===== config.mk =====
export PLATFORM = ihp-sg13g2
export DESIGN_NAME = count_sequencer
export DESIGN_NICKNAME = d
export VERILOG_FILES = /design/src/rtl/count_sequencer_pkg.sv /design/src/rtl/count_sequencer_up_counter.sv /design/src/rtl/count_sequencer.sv
export SDC_FILE = /design/constraint.sdc
export NUM_CORES = 1
export LEC_CHECK = 0
export BUFFER_PORTS_ARGS = -buffer_cell sg13g2_buf_2
export CAP_MARGIN = 20
export CORE_AREA = 20 20 83 86
export DETAILED_ROUTE_END_ITERATION = 10
export DIE_AREA = 0 0 103 106
export PLACE_DENSITY = 0.8
export SYNTH_ARGS = -nofsm -noshare
export SYNTH_HDL_FRONTEND = slang
export SYNTH_HIERARCHICAL = 1
export SYNTH_SLANG_ARGS = --single-unit

===== constraint.sdc =====
create_clock -name clk -period 1.15 [get_ports clk]
set_clock_uncertainty 0.15 [all_clocks]
set_input_delay 0.1725 -clock clk [delete_from_list [all_inputs] [get_ports clk]]
set_output_delay 0.1725 -clock clk [all_outputs]
set_load 0.05 [all_outputs]

===== src/rtl/count_sequencer_pkg.sv =====
// ============================================================================
//  count_sequencer_pkg
//  Shared state encoding and default widths for the count sequencer block.
//  Revision: 1.0
// ============================================================================
`default_nettype none

package count_sequencer_pkg;

   localparam int unsigned c_WIDTH_DEFAULT   = 4;
   localparam int unsigned c_TALLY_W_DEFAULT = 4;

   typedef enum logic [1:0] {
      ST_IDLE = 2'b00,
      ST_RUN  = 2'b01,
      ST_HOLD = 2'b10,
      ST_DONE = 2'b11
   } state_t;

   function automatic logic is_busy(input state_t s);
      return (s == ST_RUN) || (s == ST_HOLD);
   endfunction

endpackage

`default_nettype wire


===== src/rtl/count_sequencer_up_counter.sv =====
// ============================================================================
//  up_counter
//  WIDTH-bit synchronous up counter; clr has priority over en.
//  Revision: 1.0
// ============================================================================
`default_nettype none

module up_counter #(
   parameter int unsigned WIDTH = 4
) (
   input  logic             clk,
   input  logic             reset,
   input  logic             en,
   input  logic             clr,
   output logic [WIDTH-1:0] q
);

   logic [WIDTH-1:0] q_q;
   logic [WIDTH-1:0] q_d;

   always_comb begin
      q_d = q_q;
      if (clr) begin
         q_d = '0;
      end else if (en) begin
         q_d = q_q + WIDTH'(1);
      end
   end

   always_ff @(posedge clk) begin
      if (!reset) begin
         q_q <= '0;
      end else begin
         q_q <= q_d;
      end
   end

   assign q = q_q;

endmodule

`default_nettype wire


===== src/rtl/count_sequencer.sv =====
// ============================================================================
//  count_sequencer
//  Start/pause/resume/abort FSM driving an up_counter against a latched limit.
//  Revision: 1.0
// ============================================================================
`default_nettype none

module count_sequencer
   import count_sequencer_pkg::*;
#(
   parameter int unsigned WIDTH   = c_WIDTH_DEFAULT,
   parameter int unsigned TALLY_W = c_TALLY_W_DEFAULT
) (
   input  logic               clk,
   input  logic               reset,
   input  logic               start,
   input  logic               stop,
   input  logic               mode,
   input  logic [WIDTH-1:0]   limit,
   output logic [WIDTH-1:0]   count,
   output logic               busy,
   output logic               done,
   output logic [TALLY_W-1:0] tally
);

   state_t               state_q;
   state_t               state_d;
   logic [WIDTH-1:0]     limit_q;
   logic [WIDTH-1:0]     limit_d;
   logic                 mode_q;
   logic                 mode_d;
   logic                 prime_q;
   logic                 prime_d;
   logic                 busy_q;
   logic                 busy_d;
   logic                 done_q;
   logic                 done_d;
   logic [TALLY_W-1:0]   tally_q;
   logic [TALLY_W-1:0]   tally_d;

   logic                 w_cnt_en;
   logic                 w_cnt_clr;
   logic [WIDTH-1:0]     w_cnt;
   logic                 w_go;
   logic                 w_at_limit;

   assign w_go       = start & ~stop;
   assign w_at_limit = (w_cnt == limit_q);

   up_counter #(
      .WIDTH (WIDTH)
   ) u_up_counter (
      .clk   (clk),
      .reset (reset),
      .en    (w_cnt_en),
      .clr   (w_cnt_clr),
      .q     (w_cnt)
   );

   // State register plus all registered outputs and latched run parameters.
   always_ff @(posedge clk) begin
      if (!reset) begin
         state_q <= ST_IDLE;
         limit_q <= '0;
         mode_q  <= 1'b0;
         prime_q <= 1'b0;
         busy_q  <= 1'b0;
         done_q  <= 1'b0;
         tally_q <= '0;
      end else begin
         state_q <= state_d;
         limit_q <= limit_d;
         mode_q  <= mode_d;
         prime_q <= prime_d;
         busy_q  <= busy_d;
         done_q  <= done_d;
         tally_q <= tally_d;
      end
   end

   always_comb begin
      state_d = state_q;
      case (state_q)
         ST_IDLE: begin
            if (w_go) begin
               state_d = ST_RUN;
            end
         end
         ST_RUN: begin
            if (stop) begin
               state_d = ST_HOLD;
            end else if (!prime_q && w_at_limit && !mode_q) begin
               state_d = ST_DONE;
            end
         end
         ST_HOLD: begin
            if (stop) begin
               state_d = ST_IDLE;
            end else if (start) begin
               state_d = ST_RUN;
            end
         end
         ST_DONE: begin
            state_d = ST_IDLE;
         end
         default: begin
            state_d = ST_IDLE;
         end
      endcase
   end

   // The first RUN cycle after a start only primes; it survives a pause so a
   // resumed run still spends that cycle at zero before comparing.
   always_comb begin
      w_cnt_en  = 1'b0;
      w_cnt_clr = 1'b0;
      limit_d   = limit_q;
      mode_d    = mode_q;
      prime_d   = prime_q;
      done_d    = 1'b0;
      tally_d   = tally_q;
      case (state_q)
         ST_IDLE: begin
            if (w_go) begin
               limit_d   = limit;
               mode_d    = mode;
               prime_d   = 1'b1;
               tally_d   = '0;
               w_cnt_clr = 1'b1;
            end
         end
         ST_RUN: begin
            if (!stop) begin
               if (prime_q) begin
                  prime_d = 1'b0;
               end else if (w_at_limit) begin
                  done_d = 1'b1;
                  if (mode_q) begin
                     w_cnt_clr = 1'b1;
                     tally_d   = tally_q + TALLY_W'(1);
                  end
               end else begin
                  w_cnt_en = 1'b1;
               end
            end
         end
         ST_HOLD: begin
            if (stop) begin
               w_cnt_clr = 1'b1;
            end
         end
         default: begin
         end
      endcase
      busy_d = is_busy(state_d);
   end

   assign count = w_cnt;
   assign busy  = busy_q;
   assign done  = done_q;
   assign tally = tally_q;

endmodule

`default_nettype wire


==> flow_metrics.py <==
metrics = {
    "status": {
        "status": "finished, violations left",
        "violations": "negative setup slack",
    },
    "synth": {
        "synthDistinctLibCells": 28,
        "yosysMostFrequentCell": "dfrbpq_1",
        "synth_mux_area_share_pct": 9.110,
        "synth-xor-area-share_pct": 6.478,
        "synth-seq-cells": 18,
        "yosys_warnings": 4,
        "syn_area_sq_um": 1793,
        "syn_inst": 101,
        "yosys_most_used_dff": "dfrbpq_1",
        "synth_top_area_share_pct": 49.19,
        "synth_comb_area_leader": "simple AND/OR/NAND/NOR gates",
        "ys_top_cells_by_area": "dfrbpq_1 49%, mux2_1 9.1%, nor2_1 5.3%",
        "synth_top_area_cell": "dfrbpq_1",
        "synth_simple_gate_area_share_pct": 24.49,
        "synth-seq-area-share_pct": 49.19,
        "syn_avg_cell_area_sq_um": 17.75,
        "synth_compound_area_share_pct": 4.856,
        "ys_top_cells_by_count": "18 x dfrbpq_1, 13 x nor2_1, 9 x mux2_1",
    },
    "cells_and_area": {
        "fill_cells": 191,
        "antenna_cells": 0,
        "layout-drive-gt1-share_pct": 30.95,
        "fin_area_sq_um": 2386,
        "final_cells": 168,
        "nNetsFinal": 176,
        "utilization_pct": 63.22,
        "syn2layout_area_growth_pct": 33.10,
    },
    "power": {
        "power_density_nw_per_um2": 528.3,
        "irDropWorstVdd_uv": 3754,
        "switching_share_pct": 17.68,
        "total_power_mw": 1.260,
        "p_int_mw": 1.037,
        "p_comb_share_pct": 11.2,
        "p_leak_nw": 98.81,
        "clockPowerShare_pct": 19.6,
        "seqPwrFrac_pct": 69.3,
        "power.switching_mw": 0.2229,
    },
    "worst_setup_path": {
        "critical_path_class": "flop to flop",
        "cp_max_fo": 4,
        "cp-start-kind": "flop",
        "cp-end-kind": "flop",
        "arrival_ns": 1.16,
        "required_ns": 1.07,
    },
    "run": {
        "drv_cap": 0,
    },
    "clock_tree": {
        "numCtsBuffers": 5,
        "cts_hold_buf": 0,
        "cts-htree-levels": 2,
        "cts_buffer_depth": 2,
        "root_buffer": "buf_2",
        "cts.sinks": 18,
        "clk_latency_ns": 0.20,
        "clk_pin_slew_ns": 0.07,
        "cts_tree": "built",
    },
    "timing": {
        "layout_min_cycle_time_ns": 1.242,
        "finalSetupViolCount": 9,
        "rsz0062_at_grt": "yes",
        "fin_crit_sh_pct": 108.0,
        "fanout_violations": 0,
        "hold_slack_ns": 0.04600,
        "finalHoldViolations": 0,
        "report.final.slew_viol_count": 0,
        "setup_ws_ns": -0.09214,
        "worst_pin_slew_ns": 0.1793,
        "max_freq_ghz": 0.8051,
        "tns_ns": -0.5543,
        "relSlewSlack_pct": 92.85,
    },
    "placement": {
        "placed_cell_area_sq_um": 2165,
        "gp_congestion": 0.4943,
        "place_ws_ns": -0.06752,
        "dpl.hpwl_microns": 2477,
        "dpl.cell_count": 149,
        "port-buffer-count": 18,
    },
    "floorplanning": {
        "fp.dieH_microns": 106,
        "io-pin-count": 19,
        "rows": 16,
        "dieArea_sq_um": 10920,
        "start_util_pct": 47.50,
        "core_sq_um": 3774,
        "nWellTaps": 0,
        "die_x_microns": 103,
    },
    "route": {
        "routed_wl_microns": 3396,
        "vias": 867,
        "wl_per_cell_microns": 20.21,
        "firstDrtPassIters": 4,
        "drtIter0Drc": 60,
        "drc": 0,
        "ant_nets": 0,
        "routed_via_density": 5.161,
    },
    "global_route": {
        "grt_pass1_vias": 839,
        "grt_max_degree": 9,
        "grt_usage_pct": 4.576,
        "grt_pass1_wl_microns": 5277,
        "antenna_found_initial": 0,
        "grt.overflow.total": 0,
    },
    "hold_path": {
        "hold_class": "input port to flop",
    },
}
==> cell type report <==
type	count	area, sq um	area share (%)
multi-input combinational	71	858.2	35.97
timing repair buffer	47	402.8	16.88
clock buffer	6	52.62	2.205
inverter	6	32.66	1.369
sequential	18	898.1	37.64
tie	18	130.6	5.475
clock inverter	2	10.89	0.4563
==> sequential cells by signal, summed over array words and instances, names as in the netlist <==
register and flops:
busy 1, done 1, limit_q 4, mode_q 1, prime_q 1, state_q 2
tally 4, u_up_counter/q 4
==> logic make-up (layout without fill, tap and decap cells) <==
kind of cell / after synthesis / count (layout)
other: 2 / 18
buffers and inverters: 10 / 61
XOR/XNOR: 8 / 8
AO/OA/AOI/OAI: 8 / 8
multiplexers: 9 / 9
flip-flops: 18 / 18
AND/OR/NAND/NOR: 46 / 46
==> cells in the final DEF (no fill, tap or decap), types with 2 or more instances in the layout <==
cell type	n
a21o_1	2
and2_1	5
and3_1	2
buf_1	25
buf_2	26
dfrbpq_1	9
dfrbpq_2	9
inv_1	8
mux2_1	9
nand2_1	2
nand2b_2	3
nand4_1	3
nor2_1	11
nor2_2	2
nor3_1	4
nor3_2	3
nor4_2	2
o21ai_1	3
tiehi	18
xnor2_1	5
xor2_1	3
==> final timing paths <==
kind         slack, ns        from  depth (start not counted)                end
max              -0.09  state_q[1]                          6  u_up_counter/q[3]
min               0.05       reset                          3  u_up_counter/q[0]
max reg2reg      -0.09  state_q[1]                          6  u_up_counter/q[3]
min reg2reg       0.26    tally[2]                          2           tally[2]
==> repair_timing <==
item,4_1_cts,5_1_grt
resized for setup,5,13
setup endpoints to repair,12,15
hold endpoints to repair,0,0
pin swaps,5,8
setup buffers,6,5
==> metal layers <==
layer | wire [microns] | global-route usage, % | part of all wire [%]
Metal4 | 138 | 0.09195 | 4.1
Metal5 | 0 | 0 | 0
Metal2 | 1928 | 12.78 | 57
Metal3 | 1329 | 6.419 | 39
==> power groups by stage <==
stage               registers (mW)  clock network, mW  logic [mW]
floorplan                    0.891                  0      0.0769
global placement             0.884                  0       0.111
detailed placement           0.885                  0       0.115
CTS                          0.871              0.256       0.124
global route                 0.872              0.283       0.154
finish                       0.873              0.246       0.141
==> worst max-delay path, stage by stage, from the launching register on <==
cell and delay (ns):
dfrbpq_2 0.21, nand2b_2 0.11, or3_1 0.21, nor2b_2 0.10
nand4_1 0.15, xor2_1 0.13, nor2_1 0.07
(Power assumes the default switching activity.)
